<file path="config.mk">
export PLATFORM = ihp-sg13g2
export DESIGN_NAME = fan_timer_fsm
export DESIGN_NICKNAME = d
export VERILOG_FILES = /design/src/rtl/fan_timer_pkg.sv /design/src/rtl/fan_timer_fsm_sec_prescaler.sv /design/src/rtl/fan_timer_fsm.sv
export SDC_FILE = /design/constraint.sdc
export NUM_CORES = 1
export LEC_CHECK = 0
export ABC_AREA = 1
export BUFFER_PORTS_ARGS = -buffer_cell sg13g2_buf_1
export CORE_AREA = 18 18 95 154
export DETAILED_ROUTE_END_ITERATION = 8
export DIE_AREA = 0 0 113 172
export GPL_TIMING_DRIVEN = 1
export PLACE_DENSITY_LB_ADDON = 0.1
export REMOVE_ABC_BUFFERS = 1
export SYNTH_ARGS = -nofsm -noshare
export SYNTH_HDL_FRONTEND = slang
export SYNTH_SLANG_ARGS = --single-unit
</file>
<file path="constraint.sdc">
create_clock -name i_clk -period 4.05 [get_ports i_clk]
set_input_delay 0 -clock i_clk [delete_from_list [all_inputs] [get_ports i_clk]]
set_output_delay 0 -clock i_clk [all_outputs]
set_load 0.05 [all_outputs]
</file>
<file path="src/rtl/fan_timer_pkg.sv">
// Shared state encodings and speed limits for the fan/timer control unit.
package fan_timer_pkg;

  typedef enum logic {
    S_FAN_OFF = 1'b0,
    S_FAN_ON  = 1'b1
  } fan_state_e;

  typedef enum logic {
    S_TIMER_OFF = 1'b0,
    S_TIMER_ON  = 1'b1
  } timer_state_e;

  localparam logic [3:0] SPEED_MIN = 4'd1;
  localparam logic [3:0] SPEED_MAX = 4'd3;

  function automatic logic [3:0] next_speed(input logic [3:0] s);
    return (s >= SPEED_MAX) ? SPEED_MIN : s + 4'd1;
  endfunction

endpackage

</file>
<file path="src/rtl/fan_timer_fsm_sec_prescaler.sv">
// One-second prescaler: counts 0..CLK_HZ-1 while enabled, ticks at terminal count.
module sec_prescaler #(
  parameter int CLK_HZ = 100_000_000
) (
  input  logic clk_i,
  input  logic rst_i,
  input  logic clr_i,
  input  logic en_i,
  output logic tick_o
);

  localparam int W = $clog2(CLK_HZ);
  localparam logic [W-1:0] TC = W'(CLK_HZ - 1);

  logic [W-1:0] cnt_q, cnt_d;

  // Tick must not depend on clr_i: the parent derives clr_i from expiry.
  assign tick_o = en_i && (cnt_q == TC);

  always_comb begin
    cnt_d = cnt_q;
    if (clr_i) begin
      cnt_d = '0;
    end else if (en_i) begin
      cnt_d = (cnt_q == TC) ? '0 : cnt_q + W'(1);
    end
  end

  always_ff @(posedge clk_i or posedge rst_i) begin
    if (rst_i) cnt_q <= '0;
    else       cnt_q <= cnt_d;
  end

endmodule

</file>
<file path="src/rtl/fan_timer_fsm.sv">
// Fan/timer control FSM with shutdown countdown.
// FAN_TIMER_BTN_EDGE_EN: treat buttons as held levels and act on rising edges.
module fan_timer_fsm
  import fan_timer_pkg::*;
#(
  parameter int CLK_HZ          = 100_000_000,
  parameter int TIMER_STEP_S    = 60,
  parameter int TIMER_MAX_STEPS = 3
) (
  input  logic        i_clk,
  input  logic        i_reset,
  input  logic        i_btn_power,
  input  logic        i_btn_speed,
  input  logic        i_btn_timer,
  output logic        o_FANOnOff,
  output logic        o_TIMEROnOff,
  output logic [3:0]  o_speed,
  output logic [15:0] o_timer_remaining
);

  localparam logic [2:0]  K_MAX = 3'(TIMER_MAX_STEPS);
  localparam logic [15:0] STEP  = 16'(TIMER_STEP_S);

  fan_state_e   fan_q, fan_d;
  timer_state_e tmr_q, tmr_d;
  logic [3:0]   spd_q, spd_d;
  logic [3:0]   spd_o_q, spd_o_d;
  logic [2:0]   k_q, k_d;
  logic [15:0]  rem_q, rem_d;
  logic         pwr_ev, spd_ev, tmr_ev;
  logic         tick, clr, expire;

`ifdef FAN_TIMER_BTN_EDGE_EN
  logic [2:0] btn_q, btn_p_q;

  always_ff @(posedge i_clk or posedge i_reset) begin
    if (i_reset) begin
      btn_q   <= '0;
      btn_p_q <= '0;
    end else begin
      btn_q   <= {i_btn_power, i_btn_speed, i_btn_timer};
      btn_p_q <= btn_q;
    end
  end

  assign {pwr_ev, spd_ev, tmr_ev} = btn_q & ~btn_p_q;
`else
  assign {pwr_ev, spd_ev, tmr_ev} = {i_btn_power, i_btn_speed, i_btn_timer};
`endif

  sec_prescaler #(
    .CLK_HZ (CLK_HZ)
  ) u_presc (
    .clk_i  (i_clk),
    .rst_i  (i_reset),
    .clr_i  (clr),
    .en_i   (tmr_q == S_TIMER_ON),
    .tick_o (tick)
  );

  assign expire = tick && (rem_q == 16'd1);

  always_comb begin
    fan_d  = fan_q;
    tmr_d  = tmr_q;
    spd_d  = spd_q;
    k_d    = k_q;
    rem_d  = rem_q;
    clr    = 1'b0;
    if (pwr_ev && fan_q == S_FAN_OFF) begin
      fan_d = S_FAN_ON;
      spd_d = SPEED_MIN;
    end else if (pwr_ev || (fan_q == S_FAN_ON && expire)) begin
      fan_d = S_FAN_OFF;
      tmr_d = S_TIMER_OFF;
      k_d   = '0;
      rem_d = '0;
      clr   = 1'b1;
    end else if (fan_q == S_FAN_ON) begin
      if (spd_ev) spd_d = next_speed(spd_q);
      // A preset reload on a tick cycle swallows that cycle's decrement.
      if (tmr_ev) begin
        clr = 1'b1;
        if (k_q >= K_MAX) begin
          k_d   = '0;
          tmr_d = S_TIMER_OFF;
          rem_d = '0;
        end else begin
          k_d   = k_q + 3'd1;
          tmr_d = S_TIMER_ON;
          rem_d = STEP * {13'd0, k_q + 3'd1};
        end
      end else if (tick && rem_q != '0) begin
        rem_d = rem_q - 16'd1;
      end
    end
    spd_o_d = (fan_d == S_FAN_ON) ? spd_d : 4'd0;
  end

  always_ff @(posedge i_clk or posedge i_reset) begin
    if (i_reset) begin
      fan_q   <= S_FAN_OFF;
      tmr_q   <= S_TIMER_OFF;
      spd_q   <= SPEED_MIN;
      spd_o_q <= '0;
      k_q     <= '0;
      rem_q   <= '0;
    end else begin
      fan_q   <= fan_d;
      tmr_q   <= tmr_d;
      spd_q   <= spd_d;
      spd_o_q <= spd_o_d;
      k_q     <= k_d;
      rem_q   <= rem_d;
    end
  end

  assign o_FANOnOff        = (fan_q == S_FAN_ON);
  assign o_TIMEROnOff      = (tmr_q == S_TIMER_ON);
  assign o_speed           = spd_o_q;
  assign o_timer_remaining = rem_q;

endmodule

</file>
==> results of run 1 <==
-- cells by family (layout without fill, tap and decap cells) --
logic type | Yosys count | after routing | share of synthesized area [%]
compound gates | 39 | 39 | 6.688
xor+xnor | 12 | 12 | 3.211
buf+inv | 56 | 104 | 6.288
flops | 55 | 55 | 49.67
simple gates | 224 | 224 | 34.15
-- layout by cell type, fill, tap and decap left out --
master / count
nand2_1: 77
dfrbpq_1: 55
inv_1: 51
nor2_1: 48
buf_1: 42
nand3_1: 29
nor3_1: 28
a21oi_1: 19
o21ai_1: 17
xnor2_1: 10
nor2b_1: 9
buf_4: 9
nand2b_1: 8
nand2_2: 8
nand4_1: 5
nor2_2: 5
and2_1: 3
nand3b_1: 2
xor2_1: 2
a21o_1: 2
and3_1: 2
dlygate4sd3_1: 2
a22oi_1: 1
-- metrics by stage --
stage / utilization (%) / hold slack [ns]
2_1_floorplan: - / 0.05872
3_3_place_gp: 56.06 / 0.1548
3_5_place_dp: 56.06 / 0.1527
4_1_cts: 57.74 / 0.06828
5_1_grt: 57.74 / 0.07948
6_report: 57.74 / 0.07649
-- final timing paths --
kind	start	endpoint	slack [ns]	cells after the start
setup / recovery	o_timer_remaining[0]	o_timer_remaining[5]	1.96	16
hold / removal	i_reset	u_presc.cnt_q[16]	0.08	2
setup reg to reg	o_timer_remaining[0]	o_timer_remaining[5]	1.96	16
hold reg to reg	u_presc.cnt_q[24]	u_presc.cnt_q[24]	0.30	2
max in group asynchronous	i_reset	k_q[0]	2.94	6
min in group i_clk	i_btn_power	spd_q[2]	0.09	4
-- critical path, cell delays in order (launching register included) --
cell and delay [ns]:
dfrbpq_1 0.23, nor2_2 0.11, nand2_2 0.08, nor2_2 0.09, nand2_2 0.08, nor2_2 0.09, nand3_1 0.17, nor2_2 0.13
nand2_2 0.10, nor2_2 0.07, nand3_1 0.15, nand2_2 0.06, buf_1 0.16, buf_1 0.19, nand2_2 0.16, nand2_1 0.07
nand2_1 0.05
-- sequential cells by signal, summed over array words and instances (netlist names) --
name,cells
o_speed,4
o_timer_remaining,16
k_q,2
spd_q,4
o_TIMEROnOff,1
o_FANOnOff,1
u_presc.cnt_q,27
-- final cells by class --
| class | count | area share (%) |
|---|---|---|
| Sequential cell | 55 | 46.22 |
| Clock buffer | 9 | 2.241 |
| Multi-Input combinational cell | 275 | 40.99 |
| Clock inverter | 1 | 0.09337 |
| Timing Repair Buffer | 44 | 5.789 |
| Inverter | 50 | 4.669 |
-- metal layers --
layer   GRT usage, %  part of all wire [%]
Metal4        0.1477                   6.5
Metal5             0                     0
Metal2         22.18                    58
Metal3         9.249                    35
-- power breakdown --
group	switching (mW)	internal, mW
clock network	0.116	0.0828
registers	0.0291	0.790
logic	0.155	0.0680
==> flow_summary.ini, run 1 <==
[status]
status = completed

[cts]
clkSlewWorstSetupHoldPaths_ns = 0.05
root_buffer = buf_4
cts_made_buffers = 9
cts_setup_buffers = 0
cts-resized-gates = 0
clock_latency_ns = 0.24
htree_levels = 3
hold_buffers = 2
cts.sinks = 55
cts_tree = done
max-clock-path-buffers = 2

[synthesis]
syn_avg_cell_area_um2 = 14.05
yosysSeqAreaShare_pct = 49.67
synth_common_cells = nand2_1 (77), dfrbpq_1 (55), inv_1 (50)
ys_ff_latch = 55
ys_top_cells_by_area = dfrbpq_1 (50%), nand2_1 (10%), nor2_1 (6.4%)
synth_warnings = 1
synth_top_area_share_pct = 49.67
synthDistinctLibCells = 24
synth_top_area_cell = dfrbpq_1
synthFlopType = dfrbpq_1
syn-cell-area_um2 = 5425
yosysMostFrequentCell = nand2_1
synthCells = 386

[cells_and_area]
seqCellArea_um2 = 2694
fin_area_um2 = 5830
antennaDiodeCount = 0
nNetsFinal = 440
multiInputGateArea_um2 = 2390
area_growth_pct = 7.458
drive_gt1_share_pct = 5.069
final_cells = 434
nFillCells = 578

[floorplanning]
die_area_um2 = 19440
coreArea_um2 = 10100
die_x_um = 113
num_rows = 35
die_y_um = 172
well_tap_count = 0
start_util_pct = 53.73
ioPinCount = 27

[detailed_routing]
vias = 2615
routedWlPerCell_um = 22.08
drt_iter0_drc = 176
drc_errors = 0
wl_metal2_um = 5566
wl_metal4_um = 621
drtPass1Iterations = 4
via_per_inst = 6.025
wl_um = 9583
ant_nets = 0
dr_wl_metal3_um = 3395

[grt]
grt_max_degree = 9
overflow = 0
grt_pass1_vias = 2587
grt_use_total_pct = 7.499
grt_pass1_wl_um = 15930
grt_antenna_before_repair = 0

[sta]
max_clock_freq_mhz = 477.8
drv_fanout = 0
relSlewSlack_pct = 83.90
worst_pin_slew_ns = 0.4037
period_share_pct = 51.68
min_period_ns = 2.093
fin_skew_ns = 0.005446
drv_slew = 0
fin_ws_ns = 1.957
rsz0062_at_grt = no
setup_viol = 0
final.setup.tns_ns = 0
final_hold_viol_count = 0

[critical_path]
path_max_fanout = 8
startpoint_type = register
required_ns = 4.18
arrival_ns = 2.22
path_class = reg2reg
cp-end-kind = register

[placement]
dp_slack_ns = 1.991
place_congestion = 0.4944
io_buffers = 26
place_hpwl_um = 7641
dp.cells = 422
dpl_cell_area_um2 = 5661

[run]
drv_cap = 0

[power]
power_density_nw_per_um2 = 213.0
finalPower_mw = 1.241
p_leak_nw = 284.7
vdd_drop_max_v = 0.002216

[min_path]
hold_path_class = in2async
(Power assumes the default switching activity.)
==> inputs of run 2 (changes only) <==
- CORE_AREA: 18 18 95 154 -> 18 18 96 156
- DIE_AREA: 0 0 113 172 -> 0 0 114 174
- clock period: 4.05 -> 1.8 ns (I/O delays scaled with it)
==> flow_summary.ini, run 2 (synthesis gave the netlist of run 1 again) <==
[cells_and_area]
nNetsFinal = 451
antennaDiodeCount = 0
final_cell_mix = nand2_1 (77), dfrbpq_1 (54), inv_1 (51), nor2_1 (48), buf_1 (48)
multiInputGateArea_um2 = 2390
seqCellArea_um2 = 2696
nFillCells = 608
fin_area_um2 = 5926
largest-register = u_presc.cnt_q
largest_reg_flops = 27
area_growth_pct = 9.231
drive_gt1_share_pct = 6.292
final_common_cell = nand2_1

[placement]
place_congestion = 0.4765
io_buffers = 26
dpl_cell_area_um2 = 5732
place_hpwl_um = 7699

[critical_path]
cp-end-kind = register
r2r_setup_slack_ns = 0.19
arrival_ns = 1.73
startpoint_type = register
required_ns = 1.92
path_class = reg2reg
path_max_fanout = 7

[grt]
grt_max_degree = 9
grt_use_total_pct = 7.075
overflow = 0
grt_antenna_before_repair = 0
grt_pass1_vias = 2517
grt_pass1_wl_um = 15590

[cts]
clkSlewWorstSetupHoldPaths_ns = 0.05
root_buffer = buf_4
cts.sinks = 55
clock_latency_ns = 0.23
max-clock-path-buffers = 2
cts_tree = done
cts_made_buffers = 9
htree_levels = 3

[floorplanning]
start_util_pct = 51.27
die_area_um2 = 19840
well_tap_count = 0
die_x_um = 114
die_y_um = 174
coreArea_um2 = 10580
ioPinCount = 27
num_rows = 36

[detailed_routing]
drtPass1Iterations = 4
ant_nets = 0
wl_um = 9679
routedWlPerCell_um = 21.75
via_per_inst = 5.912
drt_iter0_drc = 156
drc_errors = 0
vias = 2631

[sta]
setup_viol = 0
final_hold_viol_count = 0
worst_pin_slew_ns = 0.2694
max_clock_freq_mhz = 621.8
relSlewSlack_pct = 89.26
drv_slew = 0
period_share_pct = 89.35
fin_skew_ns = 0.008437
min_period_ns = 1.608
hold_ws_ns = 0.09408
rsz0062_at_grt = no
drv_fanout = 0

[power]
power_density_nw_per_um2 = 471.1
p_leak_nw = 309.7
vdd_drop_max_v = 0.007853

[min_path]
hold_path_class = in2reg

[status]
status = completed

[run]
drv_cap = 0
[run 2: cell type report]
class	count	share of cell area [%]
inverter	50	4.593
sequential	55	45.50
clock inverter	1	0.09186
clock buffer	9	2.205
multi-input combinational	275	40.32
timing repair buffer	55	7.287
[run 2: final timing paths]
kind | start | to | cells past startpoint
max | o_timer_remaining[0] | o_timer_remaining[1] | 14
min | i_btn_power | spd_q[3] | 4
max reg2reg | o_timer_remaining[0] | o_timer_remaining[1] | 14
min reg2reg | u_presc.cnt_q[24] | u_presc.cnt_q[24] | 2
max in group asynchronous | i_reset | u_presc.cnt_q[10] | 4
min in group asynchronous | i_reset | u_presc.cnt_q[5] | 2
[run 2: what timing repair did]
| item | 4_1_cts | 5_1_grt |
|---|---|---|
| resized for setup | 0 | 4 |
| hold buffers | 2 | 0 |
| endpoints found under the setup margin | 0 | 16 |
| setup buffers | 0 | 2 |
| hold endpoints to repair | 3 | 0 |
[run 2: routing by layer]
metal	track usage (%)	vias to the layer above	wire length [µm]
Metal1	-	1397	-
Metal2	20.04	1183	5936
Metal3	9.096	51	3477
Metal4	0.1836	0	265
Metal5	0	-	0
[run 2: report_power, final]
group | total, mW | internal, mW | switching, mW
clock network | 0.437 | 0.186 | 0.250
logic | 0.518 | 0.166 | 0.351
registers | 1.84 | 1.78 | 0.0593
[run 2: worst max-delay path, stage by stage, from the launching register on]
cell	delay, ns
dfrbpq_1	0.22
nor2_2	0.09
nand2_2	0.07
nor2_2	0.08
nand2_2	0.08
nor2_2	0.08
nand3_1	0.13
nor2_2	0.10
nand2_2	0.09
nor2_2	0.07
nand3_1	0.14
nand2_2	0.08
buf_2	0.13
nand3_1	0.08
nand2_1	0.05
[run 2: metrics by stage]
step / utilization (%) / setup TNS (ns) / setup WS (ns) / total power [mW] / cells
2_1_floorplan: - / -0.7984 / -0.1095 / 2.227 / 380
3_3_place_gp: 54.17 / 0 / 0.1523 / 2.363 / 431
3_5_place_dp: 54.17 / 0 / 0.08456 / 2.368 / 431
4_1_cts: 55.76 / 0 / 0.05476 / 2.808 / 443
5_1_grt: 56.00 / 0 / 0.01468 / 2.923 / 445
6_report: 56.00 / 0 / 0.1918 / 2.791 / 445
==> inputs of run 3 (changes only) <==
- CELL_PAD_IN_SITES_DETAIL_PLACEMENT: default -> 0
- CELL_PAD_IN_SITES_GLOBAL_PLACEMENT: default -> 1
- CORE_AREA: 18 18 96 156 -> 18 18 105 173
- DIE_AREA: 0 0 114 174 -> 0 0 123 191
==> flow_summary.ini, run 3 (synthesis gave the netlist of run 1 again) <==
[sta]
relSlewSlack_pct = 90.19
drv_slew = 0
rsz0062_at_grt = no
min_period_ns = 1.571
setup_viol = 0
drv_fanout = 0
max_clock_freq_mhz = 636.4
final_hold_viol_count = 0
fin_skew_ns = 0.002013
worst_pin_slew_ns = 0.2459
period_share_pct = 87.30
hold_ws_ns = 0.08799
final.setup.tns_ns = 0

[cts]
max-clock-path-buffers = 2
clkSlewWorstSetupHoldPaths_ns = 0.03
cts_tree = done
clock_latency_ns = 0.18
cts.sinks = 55
root_buffer = buf_8
cts_setup_buffers = 0
cts_made_buffers = 9
htree_levels = 3

[grt]
grt_max_degree = 9
grt_pass1_wl_um = 17170
grt_use_total_pct = 6.588
grt_antenna_before_repair = 0
grt_pass1_vias = 2611
overflow = 0

[critical_path]
path_class = reg2reg
slowest_stage = dfrbpq_1
crit_chain = nor2_2 -> nand2_2 -> nor2_2 -> nand2_2 -> nor2_2 -> nand3_1 -> nor2_2 -> nand2_2 -> nor2_2 -> nand3_1 -> nand2_2 -> buf_2 -> nand3_1 -> nand2_1
crit_top_cell = nor2_2
crit_path_start = o_timer_remaining[0]
arrival_ns = 1.63
path_max_fanout = 8
r2r_setup_slack_ns = 0.23
cp_top_family = simple AND/OR/NAND/NOR gates
startpoint_type = register
path_buf_inv = 1
max_stage_delay_ns = 0.18
required_ns = 1.86
cp-end-kind = register
rr_startpoint = o_timer_remaining[0]

[detailed_routing]
wl_metal2_um = 6635
ant_nets = 0
routedWlPerCell_um = 23.57
drtPass1Iterations = 4
dr_wl_metal3_um = 3595
drc_errors = 0
via_per_inst = 5.865
vias = 2616
wl_um = 10510
drt_iter0_drc = 144
wl_metal4_um = 280

[cells_and_area]
nNetsFinal = 452
largest-register = u_presc.cnt_q
nFillCells = 846
largest_reg_flops = 27
area_growth_pct = 10.90
final_cell_mix = nand2_1 (76), dfrbpq_1 (55), inv_1 (51), buf_1 (51), nor2_1 (47)
final_common_cell = nand2_1
drive_gt1_share_pct = 6.502
multiInputGateArea_um2 = 2404
seqCellArea_um2 = 2694
antennaDiodeCount = 0

[min_path]
holdCritStartpoint = i_btn_timer
hold_path_class = in2reg

[power]
power_density_nw_per_um2 = 502.8
p_leak_nw = 451.1
vdd_drop_max_v = 0.004397
finalPower_mw = 3.025

[placement]
place_hpwl_um = 8549
place_congestion = 0.4810
io_buffers = 26

[floorplanning]
well_tap_count = 0
coreArea_um2 = 13060
start_util_pct = 41.53
die_y_um = 191
die_x_um = 123
num_rows = 40
die_area_um2 = 23490
ioPinCount = 27

[run]
drv_cap = 0

[status]
status = completed
run 3: per-layer routing:
metal	up-vias	part of all wire, %	GRT usage, %
Metal5	-	0	0
Metal3	43	34	7.790
Metal1	1402	-	-
Metal2	1171	63	20.30
Metal4	0	2.7	0
run 3: worst min-delay path, cell delays in order:
cell	delay (ns)
buf_1	0.07
nor2_1	0.05
nand2b_1	0.04
a21oi_1	0.06
run 3: final timing paths:
check / end / cells after the start
max: o_timer_remaining[6] / 14
min: o_timer_remaining[0] / 4
max reg2reg: o_timer_remaining[6] / 14
min reg2reg: u_presc.cnt_q[24] / 2
max in group asynchronous: o_timer_remaining[3] / 4
min in group asynchronous: u_presc.cnt_q[16] / 2
run 3: through the flow:
stage / setup WS, ns / area, µm² / util [%] / cells
2_1_floorplan: -0.1095 / 5356 / - / 380
3_3_place_gp: 0.1773 / 5766 / 44.14 / 435
3_5_place_dp: 0.1772 / 5766 / 44.14 / 435
4_1_cts: 0.1610 / 6000 / 45.93 / 446
5_1_grt: 0.03540 / 6017 / 46.06 / 446
6_report: 0.2287 / 6017 / 46.06 / 446
run 3: repair_timing:
action,4_1_cts,5_1_grt
hold endpoints to repair,2,0
endpoints found under the setup margin,0,12
gates resized for setup,0,4
hold buffers,1,0
run 3: layout make-up:
| class | count | area share (%) |
|---|---|---|
| Clock buffer | 9 | 3.528 |
| Multi-Input combinational cell | 275 | 39.96 |
| Clock inverter | 1 | 0.09047 |
| Sequential cell | 55 | 44.78 |
| Timing Repair Buffer | 56 | 7.117 |
| Inverter | 50 | 4.524 |
run 3: power by group:
group / internal, mW / switching (mW)
clock: 0.369 / 0.282
sequential: 1.79 / 0.0589
combinational: 0.164 / 0.364
total: 2.32 / 0.705
